This run uses the ASAP7 PDK with modified .lib files. The gates' delay, capacitance and power values were changed, so the results differ from those of the original ASAP7. The other PDK files (.lef, .gds, wire RC) are unchanged.

**config.mk**
```make
export PLATFORM = asap7
export DESIGN_NAME = bitstream_network
export DESIGN_NICKNAME = d
export VERILOG_FILES = /design/src/rtl/network_pkg.sv /design/src/rtl/sc_stream_gen.sv /design/src/rtl/bitstream_network.sv
export SDC_FILE = /design/constraint.sdc
export NUM_CORES = 1
export LEC_CHECK = 0
export BUFFER_PORTS_ARGS = -buffer_cell BUFx2_ASAP7_75t_R
export CAP_MARGIN = 20
export CORE_MARGIN = 1
export CORE_UTILIZATION = 60
export CORNER = TC
export CTS_BUF_LIST = BUFx4_ASAP7_75t_R
export DETAILED_ROUTE_END_ITERATION = 10
export GPL_TIMING_DRIVEN = 0
export PLACE_DENSITY_LB_ADDON = 0.25
export SETUP_SLACK_MARGIN = 2.0
export SYNTH_ARGS = -nofsm -noshare
export SYNTH_HDL_FRONTEND = slang
export SYNTH_SLANG_ARGS = --single-unit
export TC_NLDM_LIB_FILES = /design/modified/asap7sc7p5t_AO_RVT_TT_nldm_211120.lib /design/modified/asap7sc7p5t_INVBUF_RVT_TT_nldm_220122.lib /design/modified/asap7sc7p5t_OA_RVT_TT_nldm_211120.lib /design/modified/asap7sc7p5t_SIMPLE_RVT_TT_nldm_211120.lib /design/modified/asap7sc7p5t_SEQ_RVT_TT_nldm_220123.lib
export TNS_END_PERCENT = 100
```
**constraint.sdc**
```tcl
# times in ps, capacitances in fF
create_clock -name clk -period 516 [get_ports clk]
set_input_delay 25.8 -clock clk [delete_from_list [all_inputs] [get_ports clk]]
set_output_delay 25.8 -clock clk [all_outputs]
set_load 2 [all_outputs]
```
**src/rtl/network_pkg.sv**
```systemverilog
// network_pkg -- shared constants, stream indices and LFSR seed derivation for bitstream_network.
`default_nettype none

package network_pkg;

  localparam int             LFSR_W       = 8;
  localparam logic [7:0]     TAP_MASK     = 8'hB8;   // x^8+x^6+x^5+x^4+1
  localparam int             NUM_INPUTS   = 2;
  localparam int             NUM_OUTPUTS  = 1;
  localparam int             NUM_STREAMS  = 6;
  localparam int             BIPOLAR_ZERO = 128;
  localparam int             FULL_SCALE   = 256;

  typedef enum logic [2:0] {
    STR_X0   = 3'd0,
    STR_X1   = 3'd1,
    STR_W0   = 3'd2,
    STR_W1   = 3'd3,
    STR_BIAS = 3'd4,
    STR_SEL  = 3'd5
  } stream_e;

  function automatic logic [7:0] derive_seed(input logic [7:0] base, input int k);
    logic [7:0] v;
    v = base ^ 8'(8'h1D * k);
    for (int i = 0; i < (k % 8); i++) begin
      v = {v[6:0], v[7]};
    end
    if (v == 8'h00) v = 8'h01;   // an all-zero LFSR would lock up
    return v;
  endfunction

endpackage

`default_nettype wire

```
**src/rtl/sc_stream_gen.sv**
```systemverilog
// sc_stream_gen -- 8-bit Fibonacci LFSR plus comparator producing a probability-coded bitstream.
`default_nettype none

module sc_stream_gen
  import network_pkg::*;
#(
  parameter logic [7:0] SEED = 8'h01
) (
  input  logic                clk,
  input  logic                n_rst,
  input  logic                i_en,
  input  logic signed [31:0]  i_value,
  output logic                o_bit,
  output logic [LFSR_W-1:0]   o_lfsr
);

  logic [LFSR_W-1:0] r_lfsr;
  logic              w_fb;
  logic [8:0]        w_level;

  assign w_fb = ^(r_lfsr & TAP_MASK);

  always_ff @(posedge clk) begin
    if (!n_rst) begin
      r_lfsr <= SEED;
    end else if (i_en) begin
      r_lfsr <= {r_lfsr[LFSR_W-2:0], w_fb};
    end
  end

  always_comb begin
    w_level = i_value[8:0];
    if (i_value < 0) begin
      w_level = 9'd0;
    end else if (i_value > FULL_SCALE) begin
      w_level = 9'(FULL_SCALE);
    end
  end

  // The extra MSB lets code 256 exceed every LFSR value, giving an all-ones stream.
  assign o_bit  = ({1'b0, r_lfsr} < w_level);
  assign o_lfsr = r_lfsr;

endmodule

`default_nettype wire

```
**src/rtl/bitstream_network.sv**
```systemverilog
// bitstream_network -- 2-input stochastic-computing neuron with windowed ones-count readout.
// Define NETWORK_STANH_EN for the saturating-counter tanh activation; otherwise the neuron is linear.
`default_nettype none

module bitstream_network
  import network_pkg::*;
#(
  parameter logic [7:0] SEED   = 8'b10001101,
  parameter int         W0     = 256,
  parameter int         W1     = 256,
  parameter int         BIAS   = 128,
  parameter int         STATES = 16
) (
  input  logic                clk,
  input  logic                n_rst,
  input  logic                compute,
  input  logic signed [31:0]  network_input  [0:NUM_INPUTS-1],
  output logic signed [31:0]  network_output [0:NUM_OUTPUTS-1]
);

  logic signed [31:0] w_level [0:NUM_STREAMS-1];
  logic               w_bit   [0:NUM_STREAMS-1];
  logic [LFSR_W-1:0]  w_lfsr  [0:NUM_STREAMS-1];

  assign w_level[int'(STR_X0)]   = network_input[0];
  assign w_level[int'(STR_X1)]   = network_input[1];
  assign w_level[int'(STR_W0)]   = W0;
  assign w_level[int'(STR_W1)]   = W1;
  assign w_level[int'(STR_BIAS)] = BIAS;
  assign w_level[int'(STR_SEL)]  = 32'sd0;

  genvar k;
  generate
    for (k = 0; k < NUM_STREAMS; k++) begin : g_stream
      sc_stream_gen #(
        .SEED (derive_seed(SEED, k))
      ) u_gen (
        .clk     (clk),
        .n_rst   (n_rst),
        .i_en    (compute),
        .i_value (w_level[k]),
        .o_bit   (w_bit[k]),
        .o_lfsr  (w_lfsr[k])
      );
    end
  endgenerate

  logic       w_p0, w_p1, w_half, w_sum, w_act;
  logic [1:0] w_sel;
  logic       r_compute_d;
  logic [31:0] r_count, r_result;

  assign w_p0   = ~(w_bit[int'(STR_X0)] ^ w_bit[int'(STR_W0)]);
  assign w_p1   = ~(w_bit[int'(STR_X1)] ^ w_bit[int'(STR_W1)]);
  assign w_half = w_lfsr[int'(STR_SEL)][7];
  assign w_sel  = w_lfsr[int'(STR_SEL)][1:0];

  // Uniform 4:1 selection realises the scaled sum (p0 + p1 + bias + 0) / 4.
  always_comb begin
    w_sum = w_half;
    case (w_sel)
      2'd0:    w_sum = w_p0;
      2'd1:    w_sum = w_p1;
      2'd2:    w_sum = w_bit[int'(STR_BIAS)];
      default: w_sum = w_half;
    endcase
  end

`ifdef NETWORK_STANH_EN
  localparam int            SW     = $clog2(STATES);
  localparam logic [SW-1:0] ST_MID = SW'(STATES / 2);
  localparam logic [SW-1:0] ST_MAX = SW'(STATES - 1);

  logic [SW-1:0] r_state, w_state_nxt;

  always_comb begin
    w_state_nxt = r_state;
    if (compute) begin
      if (w_sum && (r_state != ST_MAX)) begin
        w_state_nxt = r_state + 1'b1;
      end else if (!w_sum && (r_state != '0)) begin
        w_state_nxt = r_state - 1'b1;
      end
    end else if (r_compute_d) begin
      w_state_nxt = ST_MID;
    end
  end

  always_ff @(posedge clk) begin
    if (!n_rst) begin
      r_state <= ST_MID;
    end else begin
      r_state <= w_state_nxt;
    end
  end

  assign w_act = (r_state >= ST_MID);
`else
  assign w_act = w_sum;
`endif

  // Latch once on the falling edge of compute; idle cycles after that are inert.
  always_ff @(posedge clk) begin
    if (!n_rst) begin
      r_compute_d <= 1'b0;
      r_count     <= '0;
      r_result    <= '0;
    end else begin
      r_compute_d <= compute;
      if (compute) begin
        r_count <= r_count + 32'(w_act);
      end else if (r_compute_d) begin
        r_result <= r_count;
        r_count  <= '0;
      end
    end
  end

  assign network_output[0] = r_result;

  logic w_unused;
  assign w_unused = ^{w_bit[int'(STR_SEL)], w_lfsr[int'(STR_X0)], w_lfsr[int'(STR_X1)],
                      w_lfsr[int'(STR_W0)], w_lfsr[int'(STR_W1)], w_lfsr[int'(STR_BIAS)],
                      w_lfsr[int'(STR_SEL)][6:2]};

endmodule

`default_nettype wire

```
**asap7_excerpts/config.mk**
```make
# Some lines of asap7/config.mk
# The design's config.mk overrides what is set with ?=.
export DONT_USE_CELLS          = *x1p*_ASAP7* *xp*_ASAP7*
export DONT_USE_CELLS          += SDF* ICG*
export IO_PLACER_H             ?= M4
export IO_PLACER_V             ?= M5
export MIN_ROUTING_LAYER       ?= M2
export MIN_CLK_ROUTING_LAYER   ?= M4
export MAX_ROUTING_LAYER       ?= M7
```
**asap7_excerpts/tech.lef**
```lef
# Some lines of asap7/lef/asap7_tech_1x_201209.lef
LAYER M2
  TYPE ROUTING ;
  DIRECTION HORIZONTAL ;
  WIDTH 0.018 ;
  PITCH 0.045 0.036 ;
END M2
LAYER M3
  TYPE ROUTING ;
  DIRECTION VERTICAL ;
  PITCH 0.036 ;
  WIDTH 0.018 ;
END M3
LAYER M4
  TYPE ROUTING ;
  DIRECTION HORIZONTAL ;
  PITCH 0.048 ;
  WIDTH 0.024 ;
END M4
LAYER M5
  TYPE ROUTING ;
  DIRECTION VERTICAL ;
  PITCH 0.048 ;
  WIDTH 0.024 ;
END M5
LAYER M6
  TYPE ROUTING ;
  DIRECTION HORIZONTAL ;
  PITCH 0.064 ;
  WIDTH 0.032 ;
END M6
LAYER M7
  TYPE ROUTING ;
  DIRECTION VERTICAL ;
  PITCH 0.064 ;
  WIDTH 0.032 ;
  TYPE ROUTING ;
  DIRECTION VERTICAL ;
END M7
# Some lines of asap7/lef/asap7sc7p5t_28_R_1x_220121a.lef
SITE asap7sc7p5t
  CLASS CORE ;
  SIZE 0.054 BY 0.270 ;
END asap7sc7p5t
```
**asap7_excerpts/setRC.tcl**
```tcl
# Some lines of asap7/setRC.tcl
# kohm/um and fF/um, for estimates until the routed wires are extracted.
set_layer_rc -layer M2 -resistance 4.62311E-02 -capacitance 1.84542E-01
set_layer_rc -layer M3 -resistance 3.63251E-02 -capacitance 1.53955E-01
set_layer_rc -layer M4 -resistance 2.03083E-02 -capacitance 1.89434E-01
set_layer_rc -layer M5 -resistance 1.93005E-02 -capacitance 1.71593E-01
set_layer_rc -layer M6 -resistance 1.18619E-02 -capacitance 1.76146E-01
set_layer_rc -layer M7 -resistance 1.25311E-02 -capacitance 1.47030E-01
set_wire_rc -signal -resistance 3.23151E-02 -capacitance 1.73323E-01
set_wire_rc -clock -resistance 5.13971E-02 -capacitance 1.44549E-01
```
**asap7_excerpts/modified/cells.lib**
```liberty
/* modified .lib (not the original values) */
/* Excerpt of the modified library that the flow read. Cells: for some kinds of gate, the type with
   the most total area after synthesis of run 1. It also covers part of the worst setup path after
   layout of run 1. Delay tables are given for some arcs of that path, cut to the rows and columns
   near its slews and loads. Further tables are examples, with their first few index points only.
   Units and nominal conditions, the same in each file, are given once. Other cells, attributes and
   tables are omitted. */
/* /design/modified/asap7sc7p5t_AO_RVT_TT_nldm_211120.lib (modified) */
library (asap7sc7p5t_AO_RVT_TT_nldm_211120) {
  delay_model : table_lookup;
  capacitive_load_unit (1,ff);
  leakage_power_unit : "1pW";
  time_unit : "1ps";
  voltage_unit : "1V";
  nom_voltage : 0.7;
  lu_table_template (delay_template_7x7_x1) {
    variable_1 : input_net_transition;
    variable_2 : total_output_net_capacitance;
  }
  cell (AO21x1_ASAP7_75t_R) {
    area : 0.08748;
    leakage_power () {
      value : 349.439;
    }
    pin (Y) {
      direction : output;
      function : "(A1 * A2) + (B)";
      timing () {
        related_pin : "A1";
        timing_sense : positive_unate;
        timing_type : combinational;
        cell_rise (delay_template_7x7_x1) {
          index_1 ("5, 10, 20");
          index_2 ("0.72, 1.44, 2.88");
          values ( \
            "11.2751, 13.4881, 17.5094", \
            "12.0243, 14.2362, 18.2538", \
            "13.4005, 15.6148, 19.6405" \
          );
        }
      }
    }
    pin (A1) {
      direction : input;
      capacitance : 0.706152;
      rise_capacitance : 0.706152;
      fall_capacitance : 0.695298;
    }
    pin (A2) {
      direction : input;
      capacitance : 0.723925;
      rise_capacitance : 0.723925;
      fall_capacitance : 0.723405;
    }
    pin (B) {
      direction : input;
      capacitance : 0.724836;
      rise_capacitance : 0.716928;
      fall_capacitance : 0.724836;
    }
  }
}
/* /design/modified/asap7sc7p5t_INVBUF_RVT_TT_nldm_220122.lib (modified) */
library (asap7sc7p5t_INVBUF_RVT_TT_nldm_211120) {
  lu_table_template (delay_template_7x7_x1) {
    variable_1 : input_net_transition;
    variable_2 : total_output_net_capacitance;
  }
  power_lut_template (power_template_7x7_x1) {
    variable_1 : input_transition_time;
    variable_2 : total_output_net_capacitance;
  }
  cell (BUFx2_ASAP7_75t_R) {
    area : 0.0729;
    leakage_power () {
      value : 401.092;
    }
    pin (Y) {
      direction : output;
      function : "A";
      timing () {
        related_pin : "A";
        timing_sense : positive_unate;
        timing_type : combinational;
        cell_rise (delay_template_7x7_x1) {
          index_1 ("5, 10");
          index_2 ("1.44, 2.88, 5.76");
          values ( \
            "10.1121, 12.0919, 15.6595", \
            "11.1735, 13.1117, 16.7447" \
          );
        }
      }
      internal_power () {
        related_pin : "A";
        rise_power (power_template_7x7_x1) {
          index_1 ("5, 10");
          index_2 ("1.44, 2.88");
          values ( \
            "0.147724, 0.154788", \
            "0.144626, 0.151104" \
          );
        }
      }
    }
    pin (A) {
      direction : input;
      capacitance : 0.614421;
      rise_capacitance : 0.614421;
      fall_capacitance : 0.614364;
    }
  }
  cell (INVx1_ASAP7_75t_R) {
    area : 0.04374;
    leakage_power () {
      value : 145.291;
    }
    pin (Y) {
      direction : output;
      function : "!A";
      timing () {
        related_pin : "A";
        timing_sense : negative_unate;
        timing_type : combinational;
        cell_rise (delay_template_7x7_x1) {
          index_1 ("10, 20");
          index_2 ("0.72, 1.44, 2.88");
          values ( \
            "8.35139, 11.1513, 16.6204", \
            "11.1295, 14.6579, 20.318" \
          );
        }
      }
    }
    pin (A) {
      direction : input;
      capacitance : 0.725316;
      rise_capacitance : 0.725316;
      fall_capacitance : 0.724987;
    }
  }
}
/* /design/modified/asap7sc7p5t_OA_RVT_TT_nldm_211120.lib (modified) */
library (asap7sc7p5t_OA_RVT_TT_nldm_211120) {
  lu_table_template (delay_template_7x7_x1) {
    variable_1 : input_net_transition;
    variable_2 : total_output_net_capacitance;
  }
  power_lut_template (power_template_7x7_x1) {
    variable_1 : input_transition_time;
    variable_2 : total_output_net_capacitance;
  }
  cell (OA211x2_ASAP7_75t_R) {
    area : 0.11664;
    leakage_power () {
      value : 358.088;
    }
    pin (Y) {
      direction : output;
      function : "(A1 * B * C) + (A2 * B * C)";
      internal_power () {
        related_pin : "C";
        when : "(!A1 * A2 * B)";
        rise_power (power_template_7x7_x1) {
          index_1 ("5, 10, 20");
          index_2 ("1.44, 2.88, 5.76");
          values ( \
            "0.164206, 0.1696, 0.176491", \
            "0.162486, 0.168001, 0.175366", \
            "0.161261, 0.166353, 0.173275" \
          );
        }
      }
    }
    pin (A1) {
      direction : input;
      capacitance : 0.468568;
      rise_capacitance : 0.463798;
      fall_capacitance : 0.468568;
    }
    pin (A2) {
      direction : input;
      capacitance : 0.496232;
      rise_capacitance : 0.495985;
      fall_capacitance : 0.496232;
    }
    pin (B) {
      direction : input;
      capacitance : 0.37806;
      rise_capacitance : 0.37806;
      fall_capacitance : 0.372047;
    }
    pin (C) {
      direction : input;
      capacitance : 0.388276;
      rise_capacitance : 0.388276;
      fall_capacitance : 0.380022;
    }
  }
  cell (OA21x2_ASAP7_75t_R) {
    area : 0.10206;
    pin (Y) {
      direction : output;
      function : "(A1 * B) + (A2 * B)";
      timing () {
        related_pin : "A2";
        timing_sense : positive_unate;
        timing_type : combinational;
        cell_rise (delay_template_7x7_x1) {
          index_1 ("5, 10");
          index_2 ("1.44, 2.88");
          values ( \
            "12.9079, 15.2216", \
            "13.8341, 16.1486" \
          );
        }
      }
    }
    pin (A1) {
      direction : input;
      capacitance : 0.532497;
      rise_capacitance : 0.525259;
      fall_capacitance : 0.532497;
    }
    pin (A2) {
      direction : input;
      capacitance : 0.561495;
      rise_capacitance : 0.560567;
      fall_capacitance : 0.561495;
    }
    pin (B) {
      direction : input;
      capacitance : 0.549748;
      rise_capacitance : 0.549748;
      fall_capacitance : 0.542507;
    }
  }
}
/* /design/modified/asap7sc7p5t_SIMPLE_RVT_TT_nldm_211120.lib (modified) */
library (asap7sc7p5t_SIMPLE_RVT_TT_nldm_211120) {
  lu_table_template (delay_template_7x7_x1) {
    variable_1 : input_net_transition;
    variable_2 : total_output_net_capacitance;
  }
  cell (AND2x2_ASAP7_75t_R) {
    area : 0.08748;
    leakage_power () {
      value : 322.04;
    }
    pin (Y) {
      direction : output;
      function : "(A * B)";
    }
    pin (A) {
      direction : input;
      capacitance : 0.642824;
      rise_capacitance : 0.642824;
      fall_capacitance : 0.625237;
    }
    pin (B) {
      direction : input;
      capacitance : 0.700008;
      rise_capacitance : 0.699613;
      fall_capacitance : 0.700008;
    }
  }
  cell (AND3x1_ASAP7_75t_R) {
    area : 0.08748;
    pin (Y) {
      direction : output;
      function : "(A * B * C)";
      timing () {
        related_pin : "C";
        timing_sense : positive_unate;
        timing_type : combinational;
        cell_rise (delay_template_7x7_x1) {
          index_1 ("10, 20, 40");
          index_2 ("0.72, 1.44");
          values ( \
            "16.0277, 18.4976", \
            "17.1836, 19.6471", \
            "19.0989, 21.6228" \
          );
        }
      }
    }
    pin (A) {
      direction : input;
      capacitance : 0.784374;
      rise_capacitance : 0.783506;
      fall_capacitance : 0.784374;
    }
    pin (B) {
      direction : input;
      capacitance : 0.73551;
      rise_capacitance : 0.73551;
      fall_capacitance : 0.719664;
    }
    pin (C) {
      direction : input;
      capacitance : 0.734546;
      rise_capacitance : 0.734546;
      fall_capacitance : 0.717238;
    }
  }
  cell (MAJx2_ASAP7_75t_R) {
    area : 0.13122;
    leakage_power () {
      value : 515.199;
    }
    pin (Y) {
      direction : output;
      function : "(A * B) + (A * C) + (B * C)";
      timing () {
        related_pin : "A";
        timing_sense : positive_unate;
        timing_type : combinational;
        cell_rise (delay_template_7x7_x1) {
          index_1 ("5, 10");
          index_2 ("1.44, 2.88");
          values ( \
            "11.9936, 14.1218", \
            "12.81, 14.934" \
          );
        }
      }
    }
    pin (A) {
      direction : input;
      capacitance : 0.567737;
      rise_capacitance : 0.567391;
      fall_capacitance : 0.567737;
    }
    pin (B) {
      direction : input;
      capacitance : 1.07132;
      rise_capacitance : 1.06283;
      fall_capacitance : 1.07132;
    }
    pin (C) {
      direction : input;
      capacitance : 0.91106;
      rise_capacitance : 0.91106;
      fall_capacitance : 0.910269;
    }
  }
  cell (NAND2x1_ASAP7_75t_R) {
    area : 0.08748;
    leakage_power () {
      value : 165.136;
    }
    pin (Y) {
      direction : output;
      function : "(!A) + (!B)";
      timing () {
        related_pin : "A";
        timing_sense : negative_unate;
        timing_type : combinational;
        cell_rise (delay_template_7x7_x1) {
          index_1 ("5, 10");
          index_2 ("0.72, 1.44");
          values ( \
            "8.71676, 11.2067", \
            "10.1577, 12.7294" \
          );
        }
      }
    }
    pin (A) {
      direction : input;
      capacitance : 1.03969;
      rise_capacitance : 1.03969;
      fall_capacitance : 1.00167;
    }
    pin (B) {
      direction : input;
      capacitance : 1.03985;
      rise_capacitance : 1.03829;
      fall_capacitance : 1.03985;
    }
  }
  cell (NOR2x1_ASAP7_75t_R) {
    area : 0.08748;
    leakage_power () {
      value : 242.906;
    }
    pin (Y) {
      direction : output;
      function : "(!A * !B)";
      timing () {
        related_pin : "A";
        timing_sense : negative_unate;
        timing_type : combinational;
        cell_rise (delay_template_7x7_x1) {
          index_1 ("5, 10, 20");
          index_2 ("0.72, 1.44, 2.88");
          values ( \
            "9.30614, 12.1194, 17.6615", \
            "10.8138, 13.6492, 19.2202", \
            "13.2076, 16.3627, 21.9635" \
          );
        }
      }
    }
    pin (A) {
      direction : input;
      capacitance : 1.33181;
      rise_capacitance : 1.28178;
      fall_capacitance : 1.33181;
    }
    pin (B) {
      direction : input;
      capacitance : 1.35285;
      rise_capacitance : 1.35285;
      fall_capacitance : 1.34956;
    }
  }
  cell (OR3x1_ASAP7_75t_R) {
    area : 0.08748;
    pin (Y) {
      direction : output;
      function : "(A) + (B) + (C)";
      timing () {
        related_pin : "A";
        timing_sense : positive_unate;
        timing_type : combinational;
        cell_fall (delay_template_7x7_x1) {
          index_1 ("40, 80");
          index_2 ("0.72, 1.44, 2.88");
          values ( \
            "33.0204, 36.4684, 42.0875", \
            "40.6985, 44.2285, 50.0064" \
          );
        }
      }
    }
    pin (A) {
      direction : input;
      capacitance : 0.739386;
      rise_capacitance : 0.739386;
      fall_capacitance : 0.736765;
    }
    pin (B) {
      direction : input;
      capacitance : 0.691328;
      rise_capacitance : 0.677179;
      fall_capacitance : 0.691328;
    }
    pin (C) {
      direction : input;
      capacitance : 0.691685;
      rise_capacitance : 0.676216;
      fall_capacitance : 0.691685;
    }
  }
  cell (OR3x2_ASAP7_75t_R) {
    area : 0.10206;
    pin (Y) {
      direction : output;
      function : "(A) + (B) + (C)";
      timing () {
        related_pin : "C";
        timing_sense : positive_unate;
        timing_type : combinational;
        cell_fall (delay_template_7x7_x1) {
          index_1 ("10, 20");
          index_2 ("1.44, 2.88, 5.76");
          values ( \
            "34.0057, 37.9031, 44.1032", \
            "35.9002, 39.8078, 46.0392" \
          );
        }
      }
    }
    pin (A) {
      direction : input;
      capacitance : 0.739325;
      rise_capacitance : 0.739325;
      fall_capacitance : 0.738396;
    }
    pin (B) {
      direction : input;
      capacitance : 0.68889;
      rise_capacitance : 0.674676;
      fall_capacitance : 0.68889;
    }
    pin (C) {
      direction : input;
      capacitance : 0.725588;
      rise_capacitance : 0.711119;
      fall_capacitance : 0.725588;
    }
  }
  cell (OR4x1_ASAP7_75t_R) {
    area : 0.10206;
    leakage_power () {
      value : 228.285;
    }
    pin (Y) {
      direction : output;
      function : "(A) + (B) + (C) + (D)";
    }
    pin (A) {
      direction : input;
      capacitance : 0.745219;
      rise_capacitance : 0.745219;
      fall_capacitance : 0.740622;
    }
    pin (B) {
      direction : input;
      capacitance : 0.689819;
      rise_capacitance : 0.676343;
      fall_capacitance : 0.689819;
    }
    pin (C) {
      direction : input;
      capacitance : 0.684721;
      rise_capacitance : 0.671286;
      fall_capacitance : 0.684721;
    }
    pin (D) {
      direction : input;
      capacitance : 0.70904;
      rise_capacitance : 0.69349;
      fall_capacitance : 0.70904;
    }
  }
  cell (XNOR2x2_ASAP7_75t_R) {
    area : 0.16038;
    leakage_power () {
      value : 607.9;
    }
    pin (Y) {
      direction : output;
      function : "(A * B) + (!A * !B)";
      timing () {
        related_pin : "A";
        timing_sense : positive_unate;
        timing_type : combinational;
        when : "B";
        cell_rise (delay_template_7x7_x1) {
          index_1 ("5, 10");
          index_2 ("1.44, 2.88");
          values ( \
            "13.8533, 16.1913", \
            "14.5838, 16.9214" \
          );
        }
      }
    }
    pin (A) {
      direction : input;
      capacitance : 1.19637;
      rise_capacitance : 1.19112;
      fall_capacitance : 1.19637;
    }
    pin (B) {
      direction : input;
      capacitance : 1.15663;
      rise_capacitance : 1.15663;
      fall_capacitance : 1.028;
    }
  }
}
/* /design/modified/asap7sc7p5t_SEQ_RVT_TT_nldm_220123.lib (modified) */
library (asap7sc7p5t_SEQ_RVT_TT_nldm_220123) {
  lu_table_template (delay_template_7x7) {
    variable_1 : input_net_transition;
    variable_2 : total_output_net_capacitance;
  }
  power_lut_template (passive_power_template_7x1) {
    variable_1 : input_transition_time;
  }
  cell (DFFHQNx1_ASAP7_75t_R) {
    area : 0.2916;
    leakage_power () {
      value : 652.453;
    }
    pin (QN) {
      direction : output;
      function : "IQN";
      timing () {
        related_pin : "CLK";
        timing_sense : non_unate;
        timing_type : rising_edge;
        cell_fall (delay_template_7x7) {
          index_1 ("5, 10, 20");
          index_2 ("2.88, 5.76");
          values ( \
            "56.5871, 68.5164", \
            "58.2558, 70.1854", \
            "61.3961, 73.3287" \
          );
        }
      }
    }
    pin (CLK) {
      direction : input;
      capacitance : 0.441504;
      rise_capacitance : 0.441254;
      fall_capacitance : 0.441504;
      internal_power () {
        when : "(!D * !QN)";
        fall_power (passive_power_template_7x1) {
          index_1 ("5, 10, 20");
          values ( \
            "0.45907, 0.456324, 0.451605" \
          );
        }
      }
    }
    pin (D) {
      direction : input;
      capacitance : 0.519704;
      rise_capacitance : 0.519704;
      fall_capacitance : 0.516807;
    }
    ff (IQN,IQNN) {
      clocked_on : "CLK";
      next_state : "!D";
    }
  }
}
```
The following results are with the modified .lib, not the original.
---- Cells and area after synthesis of run 1, for the excerpt's cell types ----
instances and area
  cell                           count  area of all instances (um2)
  DFFHQNx1                       97     28.285
  OA211x2                        67     7.815
  BUFx2                          90     6.561
  NAND2x1                        74     6.474
  INVx1                          73     3.193
  AO21x1                         36     3.149
  OR4x1                          22     2.245
  AND2x2                         23     2.012
  XNOR2x2                        12     1.925
  NOR2x1                         21     1.837
  OR3x1                          20     1.750
  OA21x2                         16     1.633
  AND3x1                         15     1.312
  MAJx2                          1      0.131
  OR3x2                          1      0.102
  types not in the excerpt (18)  66     8.267
  total                          634    76.691

---- Slew, load and delay along the final worst setup path of run 1 ----
Extracted parasitics: loads include the wires, and delays are computed at the effective capacitance, not at the whole load.
launch
  kind .................................... register to register
  clock arrival at the launching flip-flop .. 37.4 ps
arcs
  cell      pins     edges       input wire delay (ps)  slew at the input (ps)  load capacitance (fF)  cell delay (ps)  output arrival (ps)
  DFFHQNx1  CLK->QN  rise->fall  0.0                    15.4                    4.07                   64.8             102.2
  OR3x1     A->Y     fall->fall  0.2                    42.4                    1.64                   37.6             140.1
  OR2x2     B->Y     fall->fall  0.1                    17.9                    2.64                   27.6             167.8
  OR3x2     C->Y     fall->fall  0.1                    14.6                    5.06                   43.2             211.1
  OR4x2     D->Y     fall->fall  0.5                    26.6                    7.55                   60.8             272.5
  OR2x6     B->Y     fall->fall  1.1                    38.5                    7.30                   35.7             309.3
  OR5x1     E->Y     fall->fall  0.8                    16.7                    1.02                   46.6             356.8
  INVx1     A->Y     fall->rise  0.1                    17.6                    2.19                   16.6             373.5
  AND3x1    C->Y     rise->rise  0.2                    22.8                    0.62                   17.1             390.8
  OA21x2    A2->Y    rise->rise  0.0                    8.3                     0.65                   12.3             403.1
end of the path
  data arrival time ....................... 403.1 ps
  data required time ...................... 544.9 ps
  path slack .............................. 141.8 ps

The following results are with the modified .lib, not the original.
==> results.yml, run 1 <==
power_and_ir_drop:
  switchingPower_uw: 117
  ir_drop_uv: 2960
  power_frac_comb_pct: 20.3
  p_int_uw: 264
  pwr-share-seq_pct: 51.3
  powerDensity_mw_per_mm2: 4350
  clkPwrFrac_pct: 28.3
  swShare_pct: 30.6
  p_leak_nw: 209
yosys:
  syn_nets: 701
  yosysTopAreaCellShare_pct: 36.9
  yosysWarnings: 1
  ys.flop_type: "DFFHQNx1"
  synth_cells: 634
  synthArstFlopShare_pct: 0
  yosysUniqueCellTypes: 33
  synth_area_leaders: "DFFHQNx1 37%, OA211x2 10%, BUFx2 8.6%"
  seq_area_frac_synth_pct: 36.9
  syn-cell-area_sq_um: 76.7
  synth_area_per_cell_sq_um: 0.121
  synth_seq_cells: 97
  yosysTopAreaCell: "DFFHQNx1"
floorplanning:
  die_w_um: 13.3
  rows: 41
  initial_utilization_pct: 61.7
  core_area_sq_um: 124
  io-pin-count: 99
  dieArea_sq_um: 177
  dieHeight_um: 13.3
routing:
  drc: 0
  ant_nets: 0
  vias_per_cell: 7.10
  num_vias: 5884
  wl_mm: 1.51
  first_pass_iters: 4
  wire_per_inst_um: 1.82
  drt_first_iter_violations: 65
cts:
  cts-buffers-inserted: 9
  cts_max_path_buffers: 2
  ctsResizeCount: 0
  cts_tree: "done"
  clkLatencyLatePin_ps: 39
  root_buffer: "BUFx4"
  postCtsHoldBufs: 0
  cts_setup_buffers: 0
  clk_pin_slew_ps: 17
  cts-htree-levels: 3
  clock-sinks: 97
placed_design:
  placed_area_sq_um: 86.2
  preCtsSetupSlack_ps: 148
  place_congestion: 0.547
  portBuffers: 97
  place_hpwl_mm: 1.15
finish:
  drive_above_1_share_pct: 46.2
  fin_util_pct: 70.5
  nets: 809
  areaGrowthSynthToFinish_pct: 14.2
  insertedDiodeCount: 0
  stdcell_area_sq_um: 87.6
worst_setup_path:
  crit_required_ps: 545
  worst_setup_path_end_kind: "register"
  crit_arrival_ps: 403
  reg2reg_to: "r_count[30]"
  reg2reg_from: "r_count[4]"
  reg2reg_slack_ps: 142
  cp_max_fo: 7
  crit_type: "reg -> reg"
  r2r_cells: 9
  crit_path_start_kind: "register"
sta:
  slew_headroom_pct: 75.4
  fin_crit_sh_pct: 72.5
  finalHoldViolations: 0
  whs_ps: 27.0
  fmax_mhz: 2670
  post-route-min-period_ps: 374
  setup_slack_ps: 142
  worst_pin_slew_ps: 78.6
  tns_ps: 0
  setup_viol: 0
  rsz0062_at_grt: "false"
  skew_ps: 3.84
  maxSlewViolCount: 0
global_routing:
  grt_usage_pct: 10.6
  overflow: 0
  grt_pass1_vias: 5739
  grt_pass1_wl_mm: 2.49
  grt_max_degree: 15
job:
  cap_viol_max_count: 0
outcome:
  status: "complete, no violations"
worst_hold_path:
  min_path_cells: 4
  min_delay_worst_endpoint: "r_count[22]"
  hold_class: "in -> reg"
  min-delay-start: "compute"
## per-stage QoR
| stage | power (mW) | instances |
|---|---|---|
| after floorplan | 0.259 | 634 |
| after global placement | 0.277 | 813 |
| after detailed placement | 0.279 | 813 |
| after CTS | 0.383 | 829 |
| after global routing | 0.393 | 829 |
| final | 0.381 | 829 |
## worst max-delay path, stage by stage, from the launching register on
cell	delay, ps
DFFHQNx1	65
OR3x1	38
OR2x2	28
OR3x2	43
OR4x2	61
OR2x6	36
OR5x1	47
INVx1	17
AND3x1	17
OA21x2	12
## sequential cells by signal (all words and copies together), names as in the netlist
name,cells
r_compute_d,1
g_stream.u_gen.o_lfsr,32
r_count,32
network_output,32
## kinds of logic (layout without fill, tap and decap cells)
kind of cell    Yosys count  in the layout  synth area share, %
xor+xnor                 12             12                 2.51
fa+ha+maj                 1              1                0.171
buf+inv                 164            277                 12.8
simple gates            217            217                 26.4
compound gates          143            143                 21.2
flops                    97             97                 36.9
## layout by cell type (no fill, tap or decap), types with 2 or more instances in the layout
| master | Yosys | final |
|---|---|---|
| AND2x2 | 23 | 23 |
| AND3x1 | 15 | 15 |
| AND4x1 | 8 | 8 |
| AND5x1 | 5 | 5 |
| AO21x1 | 36 | 36 |
| AO222x2 | 2 | 2 |
| AO22x1 | 4 | 4 |
| AO32x1 | 2 | 2 |
| AOI211x1 | 8 | 8 |
| BUFx2 | 90 | 187 |
| BUFx4 | 0 | 12 |
| DFFHQNx1 | 97 | 97 |
| INVx1 | 73 | 74 |
| INVx2 | 0 | 2 |
| NAND2x1 | 74 | 74 |
| NAND3x1 | 4 | 4 |
| NOR2x1 | 21 | 21 |
| OA211x2 | 67 | 67 |
| OA21x2 | 16 | 16 |
| OAI21x1 | 3 | 3 |
| OAI22x1 | 2 | 2 |
| OR2x2 | 13 | 13 |
| OR3x1 | 20 | 20 |
| OR4x1 | 22 | 22 |
| OR4x2 | 3 | 3 |
| OR5x1 | 6 | 6 |
| XNOR2x2 | 12 | 12 |
## Yosys cell counts, drive strengths merged, types with 3 or more instances
library cell   n
NAND2         74
OAI21          3
BUF           91
AND5           5
XNOR2         12
OR3           21
AO21          36
INV           73
NAND3          4
OR4           25
AO22           4
AND2          23
NOR2          21
AND4           8
DFFHQN        97
AND3          15
OA21          16
OA211         67
AOI211         8
OR2           14
OR5            7
## worst max-delay path by stage
stage,from,end,slack (ps),cells after the start
6_report,r_count[4],r_count[30],142,9
5_1_grt,r_count[4],r_count[30],137,9
4_1_cts,r_count[4],r_count[30],144,9
3_5_place_dp,r_count[4],r_count[30],148,9
3_3_place_gp,r_count[4],r_count[30],151,9
2_1_floorplan,r_count[4],r_count[30],163,9
## power groups by stage
stage / clock network, mW / registers, mW / logic [mW]
3_5_place_dp: 0 / 0.201 / 0.0772
6_report: 0.108 / 0.196 / 0.0775
5_1_grt: 0.116 / 0.196 / 0.0810
3_3_place_gp: 0 / 0.201 / 0.0760
2_1_floorplan: 0 / 0.200 / 0.0590
4_1_cts: 0.109 / 0.196 / 0.0775
## cell type report
| class | instances | area, sq um |
|---|---|---|
| Sequential cell | 97 | 28.3 |
| Clock inverter | 4 | 0.233 |
| Buffer | 91 | 6.65 |
| Tap cell | 82 | 2.39 |
| Inverter | 73 | 3.19 |
| Multi-Input combinational cell | 373 | 38.6 |
| Clock buffer | 12 | 1.22 |
| Fill cell | 679 | 36.7 |
| Timing Repair Buffer | 97 | 7.07 |
## layer usage
metal	wire (um)	track usage, %	up-vias
M7	0	0	-
M6	0	0	0
M5	98	4.89	0
M4	113	2.82	97
M3	774	22.5	349
M2	525	21.4	3102
M1	-	-	2336
(Power assumes the default switching activity.)
==> inputs of run 2 (changes only) <==
CORE_UTILIZATION = 53   (was 60)
clock period = 308 ps   (was 516 ps; I/O delays follow)
The following results are with the modified .lib, not the original.
==> results.yml, run 2 (synthesis results as in run 1) <==
outcome:
  status: "finished with violations"
  violations: "setup timing"
worst_setup_path:
  crit_type: "reg -> reg"
  crit_path_cell_trace: "OR3x1 -> OR4x1 -> OR3x1 -> NOR2x2 -> INVx1 -> OR5x1 -> OA211x2 -> AO21x1"
  reg2reg_from: "r_count[15]"
  worst-path-buf-inv: 1
  path_common_cell: "OR3x1"
  cp_max_fo: 5
  path_delay_family: "simple AND/OR/NAND/NOR gates"
  worst_setup_path_end_kind: "register"
  reg2reg_slack_ps: -17
  slowest_stage: "DFFHQNx2"
  crit_arrival_ps: 360
  cpPeakStageDelay_ps: 68
  crit_path_start_kind: "register"
  crit_required_ps: 343
  cp-startpoint: "r_count[15]"
floorplanning:
  dieHeight_um: 14.0
  core_area_sq_um: 142
  rows: 44
  dieArea_sq_um: 197
  die_w_um: 14.0
  initial_utilization_pct: 53.8
  io-pin-count: 99
cts:
  cts-buffers-inserted: 9
  cts_max_path_buffers: 2
  postCtsHoldBufs: 0
  clkLatencyLatePin_ps: 39
  clk_pin_slew_ps: 18
  cts-htree-levels: 3
  root_buffer: "BUFx4"
  clock-sinks: 97
  cts_tree: "done"
placed_design:
  portBuffers: 97
  place_congestion: 0.542
  place_hpwl_mm: 1.14
routing:
  first_pass_iters: 4
  wire_per_inst_um: 1.77
  ant_nets: 0
  drc: 0
  wl_mm: 1.51
  num_vias: 5836
  vias_per_cell: 6.83
  drt_first_iter_violations: 142
sta:
  maxSlewViolCount: 0
  rsz0062_at_grt: "true"
  setup_viol: 5
  finalHoldViolations: 0
  skew_ps: 3.68
  slew_headroom_pct: 74.3
  fmax_mhz: 3080
  fin_crit_sh_pct: 105
  worst_pin_slew_ps: 82.3
  setup_slack_ps: -16.6
  whs_ps: 16.4
  post-route-min-period_ps: 325
finish:
  final_cell_mix: "186 x BUFx2, 95 x DFFHQNx1, 74 x INVx1, 74 x NAND2x1, 67 x OA211x2"
  nets: 830
  drive_above_1_share_pct: 48.0
  multi_input_area_sq_um: 38.6
  seq_area_sq_um: 28.3
  areaGrowthSynthToFinish_pct: 16.8
  layout_commonest_cell: "BUFx2"
  num-fill-cells: 780
  insertedDiodeCount: 0
global_routing:
  grt_usage_pct: 9.64
  grt_pass1_wl_mm: 2.50
  grt_pass1_vias: 5725
  grt_max_degree: 15
  overflow: 0
power_and_ir_drop:
  p_total_uw: 627
  p_leak_nw: 222
  ir_drop_uv: 2670
  powerDensity_mw_per_mm2: 7000
worst_hold_path:
  hold_class: "in -> reg"
  min-delay-start: "n_rst"
job:
  cap_viol_max_count: 0
[run 2: cell types whose count changed in the layout (fill, tap and decap cells not counted), moves of 2 or more]
| cell | change |
|---|---|
| BUFx3 | +21 |
| BUFx4 | -2 |
| DFFHQNx1 | -2 |
| DFFHQNx2 | +2 |
[run 2: routing by layer]
layer / track usage (%) / vias to the layer above / wire length, um
M7: 0 / - / 0
M6: 0 / 0 / 0
M5: 3.78 / 0 / 87
M4: 2.83 / 95 / 112
M3: 20.8 / 296 / 770
M2: 19.3 / 3069 / 543
M1: - / 2376 / -
[run 2: final timing paths]
check                                                   end  cells after the start
worst min register to register  g_stream[4].u_gen.o_lfsr[2]                      2
worst max-delay path                            r_count[31]                      8
worst max register to register                  r_count[31]                      8
worst min-delay path                            r_count[16]                      4
[run 2: metrics by stage]
stage | setup slack (ps) | util [%] | cells | cell area, sq um | TNS [ps]
5_1_grt | -22.1 | 62.9 | 854 | 89.6 | -91.4
3_3_place_gp | -53.6 | 60.6 | 819 | 86.3 | -277
4_1_cts | -19.2 | 62.5 | 847 | 89.0 | -65.9
2_1_floorplan | -38.0 | - | 634 | 76.7 | -116
3_5_place_dp | -52.4 | 60.6 | 819 | 86.3 | -280
6_report | -16.6 | 62.9 | 854 | 89.6 | -54.0
[run 2: report_power, final]
part           internal [mW]  leakage [nW]  total (mW)  switching, mW
Combinational         0.0656           157       0.130         0.0639
Clock                 0.0543          4.16       0.170          0.116
Sequential             0.315          61.3       0.328         0.0132
[run 2: worst min-delay path, delay by kind of cell]
family                 cells  cell delay [ps]
buffers and inverters      2               29
and+or+nand+nor            1               13
AOI/OAI and AO/OA          1               11
[run 2: area by class of cell]
cell class	count	share of cell area, %
multi-input cells	373	43.1
inverters	73	3.56
repair buffers	119	10.1
plain buffers	90	7.34
clock buffers	10	1.14
well taps	88	2.86
clock inverters	4	0.277
flip-flops and latches	97	31.6
[run 2: what timing repair did]
item | CTS | global route
pin swaps | 14 | 13
setup endpoints to repair | 13 | 14
setup buffers | 14 | 8
resized for setup | 3 | 1
==> inputs of run 3 (changes only) <==
CORE_MARGIN = 3   (was 1)
REMOVE_ABC_BUFFERS = 1   (was default)
The following results are with the modified .lib, not the original.
==> results.yml, run 3 (synthesis results as in run 1) <==
sta:
  finalHoldViolations: 0
  whs_ps: 28.2
  maxSlewViolCount: 0
  post-route-min-period_ps: 326
  slew_headroom_pct: 21.6
  fin_crit_sh_pct: 106
  skew_ps: 2.85
  fmax_mhz: 3070
  setup_viol: 6
  tns_ps: -77.6
  setup_slack_ps: -18.0
  rsz0062_at_grt: "true"
  worst_pin_slew_ps: 251
job:
  cap_viol_max_count: 0
routing:
  ant_nets: 0
  vias_per_cell: 7.01
  drc: 0
  first_pass_iters: 4
  drt_first_iter_violations: 132
  wl_mm: 1.54
  wire_per_inst_um: 2.01
  num_vias: 5356
placed_design:
  place_hpwl_mm: 1.13
  portBuffers: 98
  place_inst: 730
  place_congestion: 0.527
  preCtsSetupSlack_ps: -119
worst_setup_path:
  worst_setup_path_end_kind: "register"
  crit_required_ps: 335
  crit_type: "reg -> reg"
  crit_path_start_kind: "register"
  crit_arrival_ps: 353
  cp_max_fo: 4
power_and_ir_drop:
  swShare_pct: 31.4
  powerDensity_mw_per_mm2: 7380
  p_int_uw: 423
  p_leak_nw: 199
  pwr-share-seq_pct: 53.2
  power_frac_comb_pct: 18.5
  switchingPower_uw: 194
  ir_drop_uv: 3320
  clkPwrFrac_pct: 28.2
global_routing:
  grt_usage_pct: 5.62
  overflow: 0
  grt_pass1_vias: 5115
  grt_max_degree: 95
  grt_pass1_wl_mm: 2.40
floorplanning:
  rows: 43
  die_w_um: 18.0
  dieArea_sq_um: 325
  initial_utilization_pct: 55.1
  dieHeight_um: 18.0
  io-pin-count: 99
  core_area_sq_um: 139
cts:
  cts_max_path_buffers: 2
  cts-htree-levels: 3
  clock-sinks: 97
  clk_pin_slew_ps: 17
  postCtsHoldBufs: 0
  clkLatencyLatePin_ps: 38
  root_buffer: "BUFx4"
  cts_tree: "done"
  cts-buffers-inserted: 9
finish:
  finalNonFillerCells: 764
  nets: 740
  insertedDiodeCount: 0
  final_cell_mix: "98 x BUFx2, 93 x DFFHQNx1, 73 x INVx1, 73 x NAND2x1, 67 x OA211x2"
  areaGrowthSynthToFinish_pct: 9.05
  drive_above_1_share_pct: 42.2
  layout_commonest_cell: "BUFx2"
outcome:
  status: "finished with violations"
  violations: "setup timing"
worst_hold_path:
  hold_class: "in -> reg"
[run 3: changes by cell type in the layout (fill, tap and decap cells not counted), sizes merged]
cell  before  now
BUF      219  128
INV       77   80
[run 3: path summary, 6_finish.rpt]
path,end,from,depth (start not counted),slack [ps]
setup / recovery,r_count[30],r_count[4],9,-18
hold / removal,g_stream[0].u_gen.o_lfsr[3],n_rst,2,28
setup reg to reg,r_count[30],r_count[4],9,-18
hold reg to reg,g_stream[4].u_gen.o_lfsr[2],g_stream[4].u_gen.o_lfsr[2],2,55
[run 3: final cells by class]
class                           instances  area, sq um
Fill cell                             750         55.5
Multi-Input combinational cell        373         38.8
Sequential cell                        97         28.3
Timing Repair Buffer                  119         9.39
Inverter                               73         3.22
Tap cell                               86         2.51
Clock buffer                            9        0.919
Clock inverter                          7        0.437
[run 3: per-layer routing]
| layer | vias to the layer above | wire length, um | global-route usage [%] | share of wire, % |
|---|---|---|---|---|
| M7 | - | 0 | 0 | 0 |
| M6 | 4 | 0 | 0 | 0 |
| M5 | 8 | 164 | 4.07 | 11 |
| M4 | 92 | 163 | 2.85 | 11 |
| M3 | 262 | 691 | 10.2 | 45 |
| M2 | 2792 | 518 | 10.7 | 34 |
| M1 | 2198 | - | - | - |
[run 3: what timing repair did]
| item | in CTS | in global routing |
|---|---|---|
| resized for setup | 12 | 3 |
| endpoints found under the setup margin | 28 | 15 |
| pin swaps | 10 | 5 |
| setup buffers | 14 | 4 |
[run 3: power by group through the flow]
stage | sequential, mW | clock (mW) | combinational (mW)
final | 0.329 | 0.174 | 0.114
after global routing | 0.329 | 0.189 | 0.121
after CTS | 0.329 | 0.177 | 0.115
after detailed placement | 0.338 | 0 | 0.114
after global placement | 0.338 | 0 | 0.113
after floorplan | 0.337 | 0 | 0.0778
[run 3: worst max-delay path, cell delays in order (launching register included)]
cell	delay, ps
DFFHQNx1	55
OR3x1	34
OR2x2	25
OR3x2	33
OR4x2	48
OR2x6	29
OR5x1	43
INVx1	16
AND3x1	17
OA21x2	13
[run 3: stage by stage]
stage / cell area [sq um] / total power, mW / util (%)
4_1_cts: 83.2 / 0.621 / 59.8
3_5_place_dp: 80.2 / 0.453 / 57.6
2_1_floorplan: 70.0 / 0.415 / -
3_3_place_gp: 79.7 / 0.451 / 57.3
5_1_grt: 83.6 / 0.639 / 60.1
6_report: 83.6 / 0.617 / 60.1
